This design was run with a modified .lib file in place of the original IHP SG13G2 PDK's. Gate delays, capacitances and power were changed (see the excerpt below), so these are not the results of the original IHP SG13G2. The PDK's .lef, .gds and wire RC files are unchanged.

--- config.mk ---
export PLATFORM = ihp-sg13g2
export DESIGN_NAME = multicycle_ctrl_fsm
export DESIGN_NICKNAME = d
export VERILOG_FILES = /design/src/rtl/multicycle_ctrl_fsm.sv
export SDC_FILE = /design/constraint.sdc
export NUM_CORES = 1
export LEC_CHECK = 0
export ABC_AREA = 1
export BUFFER_PORTS_ARGS = -buffer_cell sg13g2_buf_4
export CORE_MARGIN = 18
export CORE_UTILIZATION = 25
export DETAILED_ROUTE_END_ITERATION = 10
export GPL_ROUTABILITY_DRIVEN = 0
export LIB_FILES = /design/modified/sg13g2_stdcell_typ_1p20V_25C.lib
export SKIP_LAST_GASP = 1
export SLEW_MARGIN = 20
export SYNTH_ARGS = -nofsm -noshare
export SYNTH_HDL_FRONTEND = slang
export SYNTH_SLANG_ARGS = --single-unit
--- constraint.sdc ---
create_clock -name clk -period 3.25 [get_ports clk]
set_input_delay 0.325 -clock clk [delete_from_list [all_inputs] [get_ports clk]]
set_output_delay 0.325 -clock clk [all_outputs]
set_load 0.01 [all_outputs]
--- src/rtl/multicycle_ctrl_fsm.sv ---
// multicycle_ctrl_fsm: five-phase (FETCH/DECODE/EXEC/MEM/WB) instruction sequencer with memory handshakes
// Inputs : clk, reset (async, active-high), stall, op_class[1:0], imem_ack, dmem_ack
// Outputs: imem_req, dmem_req, dmem_we, fetch, decode, execute, ir_en, rf_we, pc_en, err, retired[CNT_W-1:0]
module multicycle_ctrl_fsm #(
  parameter int EXEC_CYCLES = 1,
  parameter int MEM_TIMEOUT = 16,
  parameter int CNT_W = 32
) (
  input  logic             clk,
  input  logic             reset,
  input  logic             stall,
  input  logic [1:0]       op_class,
  input  logic             imem_ack,
  input  logic             dmem_ack,
  output logic             imem_req,
  output logic             dmem_req,
  output logic             dmem_we,
  output logic             fetch,
  output logic             decode,
  output logic             execute,
  output logic             ir_en,
  output logic             rf_we,
  output logic             pc_en,
  output logic             err,
  output logic [CNT_W-1:0] retired
);
  typedef enum logic [2:0] {FETCH, DECODE, EXEC, MEM, WB, ERR} state_t;
  localparam int EW = $clog2(EXEC_CYCLES + 1);
  localparam int TW = $clog2(MEM_TIMEOUT + 1);
  localparam logic [1:0] ALU = 2'd0, STORE = 2'd2, BRANCH = 2'd3;
  state_t state_q, state_d;
  logic [EW-1:0] ecnt_q, ecnt_d;
  logic [TW-1:0] tcnt_q, tcnt_d;
  logic [1:0] cls_q, cls_d;
  logic [CNT_W-1:0] retired_q;
  always_comb begin
    state_d = state_q;
    ecnt_d = ecnt_q;
    tcnt_d = tcnt_q;
    cls_d = cls_q;
    imem_req = 1'b0;
    dmem_req = 1'b0;
    dmem_we = 1'b0;
    fetch = 1'b0;
    decode = 1'b0;
    execute = 1'b0;
    ir_en = 1'b0;
    rf_we = 1'b0;
    pc_en = 1'b0;
    err = 1'b0;
    case (state_q)
      FETCH: begin
        imem_req = 1'b1;
        fetch = 1'b1;
        // the strobe is combinational on ack, so mask it while reset is held
        ir_en = imem_ack & ~reset;
        state_d = imem_ack ? DECODE : FETCH;
      end
      DECODE: begin
        decode = 1'b1;
        if (!stall) begin
          state_d = EXEC;
          cls_d = op_class;
        end
      end
      EXEC: begin
        execute = 1'b1;
        if (!stall) begin
          if (ecnt_q == EW'(EXEC_CYCLES - 1)) begin
            ecnt_d = '0;
            state_d = cls_q == ALU ? WB : cls_q == BRANCH ? FETCH : MEM;
            pc_en = cls_q == BRANCH;
          end else begin
            ecnt_d = ecnt_q + 1'b1;
          end
        end
      end
      MEM: begin
        dmem_req = 1'b1;
        dmem_we = cls_q == STORE;
        // an ack on the timeout cycle still completes the access
        if (dmem_ack) begin
          tcnt_d = '0;
          state_d = cls_q == STORE ? FETCH : WB;
          pc_en = cls_q == STORE;
        end else if (tcnt_q == TW'(MEM_TIMEOUT - 1)) begin
          state_d = ERR;
        end else begin
          tcnt_d = tcnt_q + 1'b1;
        end
      end
      WB: begin
        rf_we = ~stall;
        pc_en = ~stall;
        state_d = stall ? WB : FETCH;
      end
      ERR: err = 1'b1;
      default: state_d = FETCH;
    endcase
  end
  always_ff @(posedge clk or posedge reset) begin
    if (reset) begin
      state_q <= FETCH;
      ecnt_q <= '0;
      tcnt_q <= '0;
      cls_q <= '0;
      retired_q <= '0;
    end else begin
      state_q <= state_d;
      ecnt_q <= ecnt_d;
      tcnt_q <= tcnt_d;
      cls_q <= cls_d;
      retired_q <= retired_q + CNT_W'(pc_en);
    end
  end
  assign retired = retired_q;
endmodule

--- ihp-sg13g2_excerpts/config.mk ---
# Some lines of ihp-sg13g2/config.mk
# A value set with ?= is a default, which the design's own settings replace.
export DONT_USE_CELLS += \
sg13g2_lgcp_1 \
sg13g2_sighold \
sg13g2_slgcp_1 \
sg13g2_dfrbp_2
export IO_PLACER_V ?= Metal2
export IO_PLACER_H ?= Metal3
export CORE_MARGIN ?= 17.5
export PLACE_DENSITY ?= 0.65
export MIN_ROUTING_LAYER    ?= Metal2
export MAX_ROUTING_LAYER    ?= Metal5
--- ihp-sg13g2_excerpts/tech.lef ---
# Some lines of ihp-sg13g2/lef/sg13g2_tech.lef
LAYER Metal1
  TYPE ROUTING ;
  DIRECTION HORIZONTAL ;
  PITCH 0.42 ;
  WIDTH 0.16 ;
END Metal1
LAYER Metal2
  TYPE ROUTING ;
  DIRECTION VERTICAL ;
  PITCH 0.48 ;
  WIDTH 0.20 ;
END Metal2
LAYER Metal3
  TYPE ROUTING ;
  DIRECTION HORIZONTAL ;
  PITCH 0.42 ;
  WIDTH 0.20 ;
END Metal3
LAYER Metal4
  TYPE ROUTING ;
  DIRECTION VERTICAL ;
  PITCH 0.48 ;
  WIDTH 0.20 ;
END Metal4
LAYER Metal5
  TYPE ROUTING ;
  DIRECTION HORIZONTAL ;
  PITCH 0.42 ;
  WIDTH 0.20 ;
END Metal5
# Some lines of ihp-sg13g2/lef/sg13g2_stdcell.lef
SITE CoreSite
  CLASS CORE ;
  SIZE 0.48 BY 3.78 ;
END CoreSite
--- ihp-sg13g2_excerpts/setRC.tcl ---
# Some lines of ihp-sg13g2/setRC.tcl
# kohm/um and pF/um, for estimates until the routed wires are extracted.
set_layer_rc -layer Metal2 -resistance 2.53519E-03 -capacitance 1.69121E-04
set_layer_rc -layer Metal3 -resistance 1.54329E-03 -capacitance 1.82832E-04
set_layer_rc -layer Metal4 -resistance 6.31424E-04 -capacitance 1.66454E-04
set_layer_rc -layer Metal5 -resistance 6.84051E-04 -capacitance 8.57431E-05
set_wire_rc -signal -resistance 2.07259E-03 -capacitance 1.73072E-04
set_wire_rc -clock -resistance 2.48603E-03 -capacitance 1.44812E-04
--- ihp-sg13g2_excerpts/modified/cells.lib ---
/* modified .lib: these are not the original PDK's values */
/* Excerpt of the modified library that the flow read. It holds, for a selection of cell families,
   the type with the most instances after synthesis (run 1). It also covers part of the worst setup
   path after synthesis (run 1). Delay tables are given for some arcs of that path, cut to the rows
   and columns near its slews and loads. Further tables are examples, with their first few index
   points only. Other cells, attributes and tables are omitted. */
/* /design/modified/sg13g2_stdcell_typ_1p20V_25C.lib (modified) */
library (sg13g2_stdcell_typ_1p20V_25C) {
  delay_model : table_lookup;
  capacitive_load_unit (1,pf);
  leakage_power_unit : "1pW";
  time_unit : "1ns";
  voltage_unit : "1V";
  nom_voltage : 1.2;
  power_lut_template (POWER_7x7ds1) {
    variable_1 : input_transition_time;
    variable_2 : total_output_net_capacitance;
  }
  lu_table_template (TIMING_DELAY_7x7ds1) {
    variable_1 : input_net_transition;
    variable_2 : total_output_net_capacitance;
  }
  power_lut_template (passive_POWER_7x1ds1) {
    variable_1 : input_transition_time;
  }
  cell (sg13g2_a21oi_1) {
    area : 9.072;
    cell_leakage_power : 115.622;
    pin (Y) {
      direction : "output";
      function : "!((A1*A2)+B1)";
      timing () {
        related_pin : "A1";
        timing_sense : negative_unate;
        timing_type : combinational;
        cell_rise (TIMING_DELAY_7x7ds1) {
          index_1 ("0.0186, 0.0966");
          index_2 ("0.001, 0.0234");
          values ( \
            "0.0633288, 0.241249", \
            "0.0980745, 0.285069" \
          );
        }
      }
    }
    pin (A1) {
      direction : "input";
      capacitance : 0.00295364;
      rise_capacitance : 0.0029262;
      fall_capacitance : 0.00298108;
    }
    pin (A2) {
      direction : "input";
      capacitance : 0.0029885;
      rise_capacitance : 0.0030339;
      fall_capacitance : 0.0029431;
    }
    pin (B1) {
      direction : "input";
      capacitance : 0.00282072;
      rise_capacitance : 0.00288982;
      fall_capacitance : 0.00275163;
    }
  }
  cell (sg13g2_and2_1) {
    area : 9.072;
    cell_leakage_power : 238.065;
    pin (X) {
      direction : "output";
      function : "(A*B)";
      timing () {
        related_pin : "A";
        timing_sense : positive_unate;
        timing_type : combinational;
        cell_rise (TIMING_DELAY_7x7ds1) {
          index_1 ("0.0186, 0.0966");
          index_2 ("0.001, 0.0234, 0.039");
          values ( \
            "0.0629826, 0.128328, 0.169846", \
            "0.0935628, 0.159833, 0.201278" \
          );
        }
      }
    }
    pin (A) {
      direction : "input";
      capacitance : 0.00221203;
      rise_capacitance : 0.0022136;
      fall_capacitance : 0.00221044;
    }
    pin (B) {
      direction : "input";
      capacitance : 0.00220642;
      rise_capacitance : 0.00225286;
      fall_capacitance : 0.00215998;
    }
  }
  cell (sg13g2_buf_1) {
    area : 7.2576;
    cell_leakage_power : 153.341;
    pin (X) {
      direction : "output";
      function : "A";
      timing () {
        related_pin : "A";
        timing_sense : positive_unate;
        timing_type : combinational;
        cell_rise (TIMING_DELAY_7x7ds1) {
          index_1 ("0.0186, 0.0966");
          index_2 ("0.001, 0.0234, 0.039");
          values ( \
            "0.0477129, 0.110702, 0.152535", \
            "0.0796553, 0.143259, 0.18516" \
          );
        }
      }
    }
    pin (A) {
      direction : "input";
      capacitance : 0.00264817;
      rise_capacitance : 0.00268249;
      fall_capacitance : 0.00261384;
    }
  }
  cell (sg13g2_dfrbpq_1) {
    area : 48.9888;
    cell_leakage_power : 1082.29;
    pin (Q) {
      direction : "output";
      function : "IQ";
      timing () {
        related_pin : "CLK";
        timing_sense : non_unate;
        timing_type : rising_edge;
        cell_rise (TIMING_DELAY_7x7ds1) {
          index_1 ("0.0186, 0.0966, 0.174");
          index_2 ("0.001, 0.0234");
          values ( \
            "0.15006, 0.212694", \
            "0.186128, 0.249314", \
            "0.21077, 0.27384" \
          );
        }
      }
    }
    pin (CLK) {
      direction : "input";
      capacitance : 0.00304665;
      rise_capacitance : 0.00326629;
      fall_capacitance : 0.0027904;
      internal_power () {
        rise_power (passive_POWER_7x1ds1) {
          index_1 ("0.0186, 0.0966");
          values ( \
            "0.0201052, 0.0194021" \
          );
        }
      }
    }
    pin (D) {
      direction : "input";
      capacitance : 0.00156158;
      rise_capacitance : 0.00155048;
      fall_capacitance : 0.00157269;
    }
    pin (RESET_B) {
      direction : "input";
      capacitance : 0.00559533;
      rise_capacitance : 0.00560625;
      fall_capacitance : 0.00558622;
    }
    ff (IQ,IQN) {
      clear : "RESET_B'";
      clocked_on : "CLK";
      next_state : "D";
    }
  }
  cell (sg13g2_inv_1) {
    area : 5.4432;
    cell_leakage_power : 130.417;
    pin (Y) {
      direction : "output";
      function : "!(A)";
      timing () {
        related_pin : "A";
        timing_sense : negative_unate;
        timing_type : combinational;
        cell_rise (TIMING_DELAY_7x7ds1) {
          index_1 ("0.0186, 0.0966");
          index_2 ("0.001, 0.0234, 0.039");
          values ( \
            "0.0168631, 0.0696155, 0.105072", \
            "0.0326634, 0.104451, 0.14132" \
          );
        }
      }
      internal_power () {
        related_pin : "A";
        rise_power (POWER_7x7ds1) {
          index_1 ("0.0186, 0.0966, 0.174");
          index_2 ("0.001, 0.0234");
          values ( \
            "0.00273307, 0.00351455", \
            "0.00273226, 0.00307953", \
            "0.00306252, 0.00297927" \
          );
        }
      }
    }
    pin (A) {
      direction : "input";
      capacitance : 0.00289612;
      rise_capacitance : 0.00294839;
      fall_capacitance : 0.00284387;
    }
  }
  cell (sg13g2_mux2_1) {
    area : 18.144;
    cell_leakage_power : 288.217;
    pin (X) {
      direction : "output";
      function : "(!S*A0)+(S*A1)";
      timing () {
        related_pin : "A0";
        timing_sense : positive_unate;
        timing_type : combinational;
        cell_rise (TIMING_DELAY_7x7ds1) {
          index_1 ("0.0186, 0.0966, 0.174");
          index_2 ("0.001, 0.0234");
          values ( \
            "0.118977, 0.225328", \
            "0.172459, 0.279311", \
            "0.208853, 0.31705" \
          );
        }
      }
    }
    pin (A0) {
      direction : "input";
      capacitance : 0.00364252;
      rise_capacitance : 0.00369814;
      fall_capacitance : 0.00358688;
    }
    pin (A1) {
      direction : "input";
      capacitance : 0.00377884;
      rise_capacitance : 0.00383424;
      fall_capacitance : 0.00372344;
    }
    pin (S) {
      direction : "input";
      capacitance : 0.00661591;
      rise_capacitance : 0.00667653;
      fall_capacitance : 0.00655528;
    }
  }
  cell (sg13g2_nand2_1) {
    area : 7.2576;
    cell_leakage_power : 88.5577;
    pin (Y) {
      direction : "output";
      function : "!(A*B)";
      timing () {
        related_pin : "A";
        timing_sense : negative_unate;
        timing_type : combinational;
        cell_rise (TIMING_DELAY_7x7ds1) {
          index_1 ("0.0186, 0.0966");
          index_2 ("0.001, 0.0234");
          values ( \
            "0.0308965, 0.11813", \
            "0.0594396, 0.176138" \
          );
        }
      }
    }
    pin (A) {
      direction : "input";
      capacitance : 0.00282821;
      rise_capacitance : 0.00286909;
      fall_capacitance : 0.00278734;
    }
    pin (B) {
      direction : "input";
      capacitance : 0.00291856;
      rise_capacitance : 0.00303411;
      fall_capacitance : 0.002803;
    }
  }
  cell (sg13g2_nand3_1) {
    area : 9.072;
    pin (Y) {
      direction : "output";
      function : "!(A*B*C)";
      timing () {
        related_pin : "A";
        timing_sense : negative_unate;
        timing_type : combinational;
        cell_fall (TIMING_DELAY_7x7ds1) {
          index_1 ("0.0966, 0.174");
          index_2 ("0.001, 0.0234");
          values ( \
            "0.094412, 0.29523", \
            "0.116461, 0.343167" \
          );
        }
      }
    }
    pin (A) {
      direction : "input";
      capacitance : 0.00282217;
      rise_capacitance : 0.00285743;
      fall_capacitance : 0.00278692;
    }
    pin (B) {
      direction : "input";
      capacitance : 0.0029493;
      rise_capacitance : 0.00305261;
      fall_capacitance : 0.00284599;
    }
    pin (C) {
      direction : "input";
      capacitance : 0.00291959;
      rise_capacitance : 0.00303825;
      fall_capacitance : 0.00280093;
    }
  }
  cell (sg13g2_nand4_1) {
    area : 10.8864;
    pin (Y) {
      direction : "output";
      function : "!(A*B*C*D)";
      timing () {
        related_pin : "A";
        timing_sense : negative_unate;
        timing_type : combinational;
        cell_fall (TIMING_DELAY_7x7ds1) {
          index_1 ("0.0186, 0.0966, 0.174, 0.3294");
          index_2 ("0.001, 0.0234, 0.039");
          values ( \
            "0.0777134, 0.321246, 0.487852", \
            "0.113266, 0.366521, 0.533752", \
            "0.138316, 0.411733, 0.580017", \
            "0.174168, 0.493441, 0.670096" \
          );
        }
      }
    }
    pin (A) {
      direction : "input";
      capacitance : 0.00281361;
      rise_capacitance : 0.00284442;
      fall_capacitance : 0.00278279;
    }
    pin (B) {
      direction : "input";
      capacitance : 0.00295013;
      rise_capacitance : 0.00304484;
      fall_capacitance : 0.00285542;
    }
    pin (C) {
      direction : "input";
      capacitance : 0.00296849;
      rise_capacitance : 0.00307565;
      fall_capacitance : 0.00286133;
    }
    pin (D) {
      direction : "input";
      capacitance : 0.00293935;
      rise_capacitance : 0.00305884;
      fall_capacitance : 0.00281987;
    }
  }
  cell (sg13g2_nor2_1) {
    area : 7.2576;
    cell_leakage_power : 180.773;
    pin (Y) {
      direction : "output";
      function : "!(A+B)";
    }
    pin (A) {
      direction : "input";
      capacitance : 0.00273661;
      rise_capacitance : 0.00271096;
      fall_capacitance : 0.00276226;
    }
    pin (B) {
      direction : "input";
      capacitance : 0.00262715;
      rise_capacitance : 0.00269349;
      fall_capacitance : 0.00256081;
    }
  }
  cell (sg13g2_nor3_2) {
    area : 16.3296;
    pin (Y) {
      direction : "output";
      function : "!(A+B+C)";
      timing () {
        related_pin : "C";
        timing_sense : negative_unate;
        timing_type : combinational;
        cell_rise (TIMING_DELAY_7x7ds1) {
          index_1 ("0.0186, 0.0966, 0.174, 0.3294");
          index_2 ("0.001, 0.0468, 0.078");
          values ( \
            "0.0569464, 0.311837, 0.480634", \
            "0.0855187, 0.347892, 0.51757", \
            "0.103063, 0.385541, 0.555149", \
            "0.127167, 0.458554, 0.633309" \
          );
        }
      }
    }
    pin (A) {
      direction : "input";
      capacitance : 0.00518372;
      rise_capacitance : 0.00512452;
      fall_capacitance : 0.00524292;
    }
    pin (B) {
      direction : "input";
      capacitance : 0.00517662;
      rise_capacitance : 0.00517513;
      fall_capacitance : 0.0051781;
    }
    pin (C) {
      direction : "input";
      capacitance : 0.00501466;
      rise_capacitance : 0.00516884;
      fall_capacitance : 0.00486049;
    }
  }
  cell (sg13g2_o21ai_1) {
    area : 9.072;
    cell_leakage_power : 132.972;
    pin (Y) {
      direction : "output";
      function : "!((A1+A2)*B1)";
      timing () {
        related_pin : "A1";
        timing_sense : negative_unate;
        timing_type : combinational;
        cell_rise (TIMING_DELAY_7x7ds1) {
          index_1 ("0.0966, 0.174, 0.3294, 0.6408");
          index_2 ("0.001, 0.0234");
          values ( \
            "0.082953, 0.222748", \
            "0.0990791, 0.246876", \
            "0.121957, 0.291033", \
            "0.154044, 0.364559" \
          );
        }
      }
      timing () {
        related_pin : "A2";
        timing_sense : negative_unate;
        timing_type : combinational;
        cell_fall (TIMING_DELAY_7x7ds1) {
          index_1 ("0.0966, 0.174, 0.3294");
          index_2 ("0.001, 0.0234");
          values ( \
            "0.0544321, 0.146805", \
            "0.065486, 0.171957", \
            "0.0785626, 0.212462" \
          );
        }
      }
    }
    pin (A1) {
      direction : "input";
      capacitance : 0.00296696;
      rise_capacitance : 0.00304848;
      fall_capacitance : 0.00288545;
    }
    pin (A2) {
      direction : "input";
      capacitance : 0.00293973;
      rise_capacitance : 0.00310424;
      fall_capacitance : 0.00277522;
    }
    pin (B1) {
      direction : "input";
      capacitance : 0.00282447;
      rise_capacitance : 0.00290367;
      fall_capacitance : 0.00274528;
    }
  }
  cell (sg13g2_xnor2_1) {
    area : 14.5152;
    cell_leakage_power : 237.616;
    pin (Y) {
      direction : "output";
      function : "!(A^B)";
      timing () {
        related_pin : "A";
        timing_sense : non_unate;
        timing_type : combinational;
        cell_rise (TIMING_DELAY_7x7ds1) {
          index_1 ("0.0186, 0.0966");
          index_2 ("0.001, 0.0234, 0.039");
          values ( \
            "0.0630995, 0.216241, 0.320563", \
            "0.0950478, 0.253556, 0.3583" \
          );
        }
      }
      internal_power () {
        related_pin : "B";
        rise_power (POWER_7x7ds1) {
          index_1 ("0.0186, 0.0966");
          index_2 ("0.001, 0.0234");
          values ( \
            "0.010182, 0.0101396", \
            "0.00975036, 0.00995215" \
          );
        }
      }
    }
    pin (A) {
      direction : "input";
      capacitance : 0.0069148;
      rise_capacitance : 0.00695563;
      fall_capacitance : 0.00687398;
    }
    pin (B) {
      direction : "input";
      capacitance : 0.00625862;
      rise_capacitance : 0.00628482;
      fall_capacitance : 0.00623242;
    }
  }
}
The following results are with the modified .lib, not the original.
Use of the excerpt's cells after synthesis (run 1)
{ "synth_cell_usage": {"columns": ["lib_cell", "count", "area_um2"], "rows": [
  ["dfrbpq_1", 42, 2057.5],
  ["inv_1", 41, 223.2],
  ["o21ai_1", 20, 181.4],
  ["nand2_1", 19, 137.9],
  ["nor2_1", 19, 137.9],
  ["xnor2_1", 16, 232.2],
  ["nand3_1", 8, 72.6],
  ["nor3_2", 6, 98.0],
  ["and2_1", 6, 54.4],
  ["nand4_1", 3, 32.7],
  ["mux2_1", 2, 36.3],
  ["a21oi_1", 2, 18.1],
  ["buf_1", 1, 7.3],
  ["types not in the excerpt (11)", 26, 301.2],
  ["total", 211, 3590.7]
]} }

Cell delays on the worst setup path before layout (run 1)
OpenSTA, ideal clock, no wires.
{ "synth_path_start": {"path_type": "register to register", "launch_clock_arrival_ns": 0.0000} }
{ "synth_path_arcs": {"columns": ["lib_cell", "arc", "edge_in_out", "input_transition_ns", "fanout", "output_load_pF", "cell_delay_ns"], "rows": [
  ["dfrbpq_1", "CLK->Q", "rise->rise", 0.0000, 7, 0.0207, 0.1965],
  ["nand3_1", "B->Y", "rise->fall", 0.0891, 7, 0.0192, 0.2623],
  ["o21ai_1", "A1->Y", "fall->rise", 0.2453, 2, 0.0058, 0.1433],
  ["o21ai_1", "A2->Y", "rise->fall", 0.1009, 3, 0.0139, 0.1086],
  ["nor3_2", "C->Y", "fall->rise", 0.0908, 4, 0.0104, 0.1374],
  ["nand4_1", "A->Y", "rise->fall", 0.1360, 3, 0.0136, 0.2749],
  ["nor3_2", "C->Y", "fall->rise", 0.2630, 4, 0.0143, 0.2073],
  ["nand4_1", "A->Y", "rise->fall", 0.1926, 4, 0.0162, 0.3321],
  ["nor3_2", "C->Y", "fall->rise", 0.3082, 5, 0.0175, 0.2406],
  ["nand4_1", "A->Y", "rise->fall", 0.2226, 3, 0.0139, 0.3148],
  ["nor3_2", "C->Y", "fall->rise", 0.2840, 2, 0.0091, 0.1765],
  ["nand3_1", "A->Y", "rise->fall", 0.1596, 4, 0.0161, 0.2617],
  ["nor3_2", "C->Y", "fall->rise", 0.2308, 2, 0.0091, 0.1653],
  ["nand3_1", "A->Y", "rise->fall", 0.1506, 1, 0.0028, 0.1273],
  ["nand2_1", "A->Y", "fall->rise", 0.0961, 1, 0.0016, 0.0621]
]} }
{ "synth_path_end": {"arrival_time_ns": 3.0107, "required_ns": 3.1309, "slack_ns": 0.1203} }

The following results are with the modified .lib, not the original.
==> results.txt, run 1 <==
* RSZ-0062 raised after global routing: false
* DRC Markers: 0
- Final-report setup violation count: 0
* Number of nets at the end of the flow: 295
* Maximum buffer depth of the clock tree: 2
- The number of max-fanout violations in the final report is 0.
- The H-tree was split into 3 levels.
- Static timing analysis puts the maximum clock frequency at 0.337 GHz.
- Global-route congestion overflow total: 0
- Critical Path RT: 3360 ps
- Max-slew headroom at the worst pin: 83.3%
- Number of warnings reported in the yosys synthesis log: 1
* Post-route fraction of the period consumed by the critical path: 91.2%
* Type of destination of the critical path: flip-flop
* Die Ht: 156 µm
- Leakage power total: 1080 nW
- The synthesized design contains 42 register bits.
* Area Growth Syn to Fin: 28.8%
- The count of cells in the finished layout, fillers not included, comes to 292.
- Including well taps, the total number of placed cells is 266.
- After detailed routing, the average wire length per cell comes to 22.3 µm.
- Clock sink count: 42
* Count of routing violations after the opening detailed-route iteration: 39
* Total global routing track utilization: 3.81%
* Clock tree root buffer cell: sg13g2_buf_4
- The number of endpoints with negative hold slack in the final report was 0.
- Insertion delay to the later sink of the worst-skew pair: 230 ps
- Most common cell after layout, fill and taps aside: sg13g2_buf_4
* Hold crit path type: flip-flop to flip-flop
* Boundary pin count: 49
* Effective utilization at floorplan: 25.6%
* Area enclosed by the die boundary: 24300 µm²
* Critical Path Fanout Max: 7
- At the pin with the least slew margin, the transition time is 420 ps.
* TritonCTS clock tree: done
- CP Data Arrival Time: 3070 ps
* Via-per-instance ratio: 5.33
* Final instance area: 4620 µm²
- The region available for standard cell placement spans 14000 µm².
* Status: finished clean
- Core Util, Final: 33.0%
* Vias in the first global route: 1645
- Once placement finished, the instance area stood at 4340 µm².
* Number of port buffers: 48
* Commonest cells after routing, fill and taps aside: sg13g2_buf_4 (57), sg13g2_dfrbpq_1 (42), sg13g2_inv_1 (41)
- Detail Route Antenna Nets: 0
- The number of clock buffers added by TritonCTS is 9.
- In the synthesized netlist, the number of instances is 211.
* Number of pins with negative max-slew slack in the final report: 0
- The critical path is of the flip-flop to flip-flop type.
- Power, Total: 2.14 mW
- The first global-routing pass estimated 10.2 mm of wire.
- The post-route netlist has 26.0% of its cells at a drive strength greater than 1.
* Half-perimeter wire length of the detailed placement result: 5.12 mm
- Dividing the synthesized area by the synthesized cell count gives 17.0 µm².
- The smallest clock period supported by the final layout is computed as 2970 ps.
- Dividing total power by cell area gives a power density of 464 nW/µm².
* Launching element type of the critical path: flip-flop
- Max-cap violations in this run came to 0.
- In this run, post-CTS hold repair placed 0 buffers.
* Nets in the synthesized netlist: 218
* Routed Wire Length: 6.50 mm
* First-pass detailed-route iteration total: 4
- Clock-pin slew was measured on the worst setup and hold paths at 40 ps.
- Between clock sinks in the finished design, the worst skew comes to 5.11 ps.
* VDD IR max: 2.95 mV
- Tapcell count: 0
- The mapped netlist covers 3590 µm².
* Die boundary width: 156 µm
- The number of antenna violations at the first check in global routing came to 0.
- Antenna diode count: 0
- Across all layers, the routed design uses 1556 vias.
- Number of different library cells in the post-synthesis netlist: 24
* Sequential fraction of the synthesis area: 57.3%
- Largest net degree at the start of global routing: 9
- Row generation in the floorplan step produced 31 rows.
path summary, 6_finish.rpt:
kind / startpoint / end / slack [ps] / cells past startpoint
min in group asynchronous: reset / retired[31] / 390 / 2
hold reg to reg: tcnt_q[4] / tcnt_q[4] / 260 / 2
hold / removal: tcnt_q[4] / tcnt_q[4] / 260 / 2
max in group asynchronous: reset / retired[5] / 2330 / 4
setup reg to reg: state_q[1] / retired[31] / 280 / 19
setup / recovery: state_q[1] / retired[31] / 280 / 19
logic make-up (layout without fill, tap and decap cells):
group	Yosys count	after routing	share of synthesized area (%)
DFF	42	42	57.3
AOI/OAI and AO/OA	25	25	6.62
and+or+nand+nor	77	77	19.5
buffers and inverters	43	124	6.72
xor gates and xnor gates	22	22	8.89
muxes	2	2	1.01
flip-flops by register name, summed over array words and instances (netlist names):
| register | cells |
|---|---|
| state_q | 3 |
| tcnt_q | 5 |
| cls_q | 2 |
| retired | 32 |
critical path: stages (launching register included):
cell and delay, ps:
sg13g2_dfrbpq_1 220, sg13g2_nor2_1 110, sg13g2_nand3_1 150, sg13g2_o21ai_1 90, sg13g2_o21ai_1 120, sg13g2_nor3_2 190
sg13g2_nand4_1 160, sg13g2_buf_1 110, sg13g2_nor3_2 180, sg13g2_nand4_1 200, sg13g2_buf_1 120, sg13g2_nor3_2 110
sg13g2_buf_2 110, sg13g2_nand4_1 190, sg13g2_nor3_2 200, sg13g2_nand3_1 150, sg13g2_buf_2 110, sg13g2_nor3_2 120
sg13g2_nand3_1 120, sg13g2_nand2_1 80
metal layers:
metal   wire (µm)  GRT usage, %  up-vias  part of all wire, %
Metal5          0             0        -                    0
Metal4         36             0        0                 0.55
Metal3       3140          6.89       10                   48
Metal2       3320          8.49      684                   51
Metal1          -             -      862                    -
metrics by stage:
stage	hold slack [ps]	setup TNS [ps]	setup WS, ps
5_1_grt	285	0	4.74
3_5_place_dp	249	-924	-336
3_3_place_gp	245	-243	-152
6_report	258	0	285
2_1_floorplan	234	0	120
4_1_cts	262	0	65.1
layout make-up:
class	instances	area, µm²
fill	932	9380
sequential	42	2060
multi-input combinational	126	1310
timing repair buffer	67	840
inverter	42	234
clock buffer	15	185
what timing repair did:
action,CTS,global route
gates cloned,0,0
endpoints found under the hold margin,0,0
gates resized for setup,0,3
pin swaps,2,11
endpoints found under the setup margin,4,4
setup buffers,3,8
power breakdown:
| part | switching [mW] | internal, mW | total (mW) |
|---|---|---|---|
| Sequential | 0.0425 | 1.43 | 1.48 |
| Combinational | 0.142 | 0.205 | 0.348 |
| Clock | 0.127 | 0.190 | 0.318 |
cell usage after synthesis:
library cell     number  area share, %
sg13g2_buf_1          1           0.20
sg13g2_mux2_1         2            1.0
sg13g2_a221oi_1       1           0.40
sg13g2_dfrbpq_1      42             57
sg13g2_xor2_1         6            2.4
sg13g2_nand2_1       19            3.8
sg13g2_nor3_1         3           0.76
sg13g2_and4_1         1           0.40
sg13g2_nor3_2         6            2.7
sg13g2_nor2b_1        7            1.8
sg13g2_nand3b_1       1           0.35
sg13g2_o21ai_1       20            5.1
sg13g2_a21o_1         1           0.35
sg13g2_inv_4          1           0.30
sg13g2_inv_1         41            6.2
sg13g2_a22oi_1        1           0.30
sg13g2_nand3_1        8            2.0
sg13g2_xnor2_1       16            6.5
sg13g2_a21oi_1        2           0.51
sg13g2_and2_1         6            1.5
sg13g2_nand4_1        3           0.91
sg13g2_nor4_1         2           0.61
sg13g2_and3_1         2           0.71
sg13g2_nor2_1        19            3.8
Power figures use the tool's default switching activity.
==> run 2: changes to the inputs <==
CORE_UTILIZATION = 49   (was 25)
PLACE_DENSITY = 0.78   (was default)
The following results are with the modified .lib, not the original.
==> results.txt, run 2 (synthesis results as in run 1) <==
* Routed Wire Length: 5.83 mm (-10%)
* Largest net degree at the start of global routing: 9 (unchanged)
- The number of buffers on the longest clock path was 2 (unchanged).
* First-pass GRT wire length: 9.48 mm (-6.7%)
- The largest fanout on the critical path was 7 (unchanged).
* H-tree levels: 3 (unchanged)
- Setup repair after global routing could not meet its margin everywhere.
* Most common cell after layout, fill and taps aside: sg13g2_buf_4
- The net count reported at finish was 294 (-0.34%).
- Launching element type of the critical path: flip-flop
- Power density normalized to cell area: 463 nW/µm² (about the same)
* Cell count of the worst reg-to-reg path: 17 (-2)
* Global-route congestion overflow total: 0 (unchanged)
- The max-slew headroom at the worst pin came to 88.7% (+5.5 points).
* Final worst clock skew: 4.66 ps (-0.454 ps)
* Vias in the first global route: 1585 (-3.6%)
- The area of the die is 14800 µm² (-39%).
* FF-to-FF End: retired[31]
* Boundary pin count: 49 (unchanged)
* DRC Markers: 0 (unchanged)
* Initial antenna violation count: 0 (unchanged)
- Number of non-filler instances in the completed layout: 291 (-0.34%)
* Hold endpoint: tcnt_q[4]
- The count of vias placed by the detailed router came to 1537 (-1.2%).
- TritonCTS built the clock tree.
* Insertion delay to the later sink of the worst-skew pair: 220 ps (about the same)
- Hold Path Stages: 2 (unchanged)
- Die Ht: 122 µm (-22%)
* Count of maximum capacitance violations: 0 (unchanged)
* Area of the core region: 7070 µm² (-50%)
- Effective utilization at floorplan: 50.8% (+25 points)
- The leakage power of the design was 317 nW (-71%).
- The final core area utilization was 65.1% (+32 points).
- The worst setup path is of the flip-flop to flip-flop kind.
* First-pass detailed-route iteration total: 4 (unchanged)
- Shortest period the worst path allows: 2980 ps (+15.2 ps)
- The clock buffer count from CTS is 9 (unchanged).
- The tap cell count came to 0 (unchanged).
- Type of destination of the critical path: flip-flop
- Startpoint of the most critical register-to-register path: state_q[1]
- The CTS clock-pin slew for the worst setup and hold paths is 40 ps (about the same).
* Critical Path RT: 3350 ps (about the same)
- The part of the cycle the worst path needs was 91.7% (+0.47 points).
* Commonest cells after routing, fill and taps aside: sg13g2_buf_4 (57), sg13g2_dfrbpq_1 (42), sg13g2_inv_1 (41)
- Die boundary width: 122 µm (-22%)
* Fill count: 365 (-61%)
* Number of cells after detailed placement: 265 (-0.38%)
- The placed cell area was 4330 µm² (-0.17%).
- Number of cell rows: 22 (-29%)
- Via-per-instance ratio: 5.28 (-0.88%)
- Worst min-delay path startpoint: tcnt_q[4]
- Status: finished clean
- The pin slew with the least headroom to its limit was 283 ps (-137 ps).
- Half-perimeter wire length of the detailed placement result: 4.60 mm (-10%)
- The number of endpoints with negative hold slack in the final report is 0 (unchanged).
- Hold crit path type: flip-flop to flip-flop
- The number of max-fanout violations in the final report is 0 (unchanged).
- Power, Total: 2.13 mW (-0.59%)
* Count of routing violations after the opening detailed-route iteration: 99 (+150%)
- Final instance area: 4600 µm² (-0.55%)
* VDD IR max: 2.94 mV (-0.45%)
- The post-route setup TNS was 0 ps (unchanged).
- The number of routed nets with antenna violations is 0 (unchanged).
- Number of pins with negative max-slew slack in the final report: 0 (unchanged)
- The number of clock sinks is 42 (unchanged).
* Number of flip-flops under the largest register name: 32 (unchanged)
* Routed wirelength normalized by instance count: 20.0 µm (-10%)
- Number of port buffers: 48 (unchanged)
- Clock tree root buffer cell: sg13g2_buf_4
- Highest attainable clock frequency: 0.336 GHz (-0.51%)
* Final-report setup violation count: 0 (unchanged)
- Area Growth Syn to Fin: 28.0%
* Total global routing track utilization: 5.82% (+2.0 points)
- Antenna diode count: 0 (unchanged)
- CP Data Arrival Time: 3080 ps (about the same)
- Share of cells above drive strength 1: 24.4% (-1.6 points)
* Reg2Reg Setup Slack: 270 ps (-20 ps)
-- run 2: metrics by stage --
step	hold WS, ps	setup slack (ps)
final	257	270
after global routing	272	-87.2
after CTS	260	57.7
after detailed placement	247	-183
after global placement	243	-24.7
after floorplan	234	120
-- run 2: worst max-delay path by stage --
stage                    start          end  slack [ps]
finish              state_q[1]  retired[31]         270
global route          cls_q[1]  retired[31]         -90
CTS                   cls_q[1]  retired[31]          60
floorplan           state_q[1]  retired[31]         120
detailed placement       stall  retired[31]        -180
global placement         stall  retired[31]         -20
-- run 2: layout make-up --
class,count,area [µm²],area share [%]
Clock buffer,15,185,4.03
Multi-Input combinational cell,126,1290,28.1
Inverter,42,234,5.09
Sequential cell,42,2060,44.8
Timing Repair Buffer,66,829,18.0
-- run 2: repair_timing --
item,CTS,global route
setup buffers,1,10
cloned,0,0
hold endpoints to repair,0,0
pin swaps,1,8
setup endpoints to repair,2,5
resized for setup,0,0
hold buffers,0,0
-- run 2: critical path, cell delays in order, from the launching register on --
cell and delay, ps:
sg13g2_dfrbpq_1 250, sg13g2_nand2_1 150, sg13g2_nor3_2 160, sg13g2_o21ai_1 140, sg13g2_nor3_2 170, sg13g2_nand4_1 180, sg13g2_buf_1 120, sg13g2_nor3_2 160
sg13g2_nand4_1 250, sg13g2_nor3_2 210, sg13g2_buf_1 110, sg13g2_nand4_1 210, sg13g2_nor3_2 170, sg13g2_nand3_1 160, sg13g2_buf_2 110, sg13g2_nor3_2 120
sg13g2_nand3_1 130, sg13g2_nand2_1 70
-- run 2: metal layers --
| metal | global-route usage (%) | wire (µm) | vias up |
|---|---|---|---|
| Metal5 | 0 | 0 | - |
| Metal4 | 0 | 77 | 0 |
| Metal1 | - | - | 855 |
| Metal3 | 9.55 | 2610 | 19 |
| Metal2 | 14.3 | 3140 | 663 |
-- run 2: power by group --
part | switching [mW] | total (mW) | internal (mW)
Clock | 0.121 | 0.311 | 0.190
Sequential | 0.0455 | 1.48 | 1.44
Combinational | 0.138 | 0.339 | 0.201
Total | 0.304 | 2.13 | 1.83
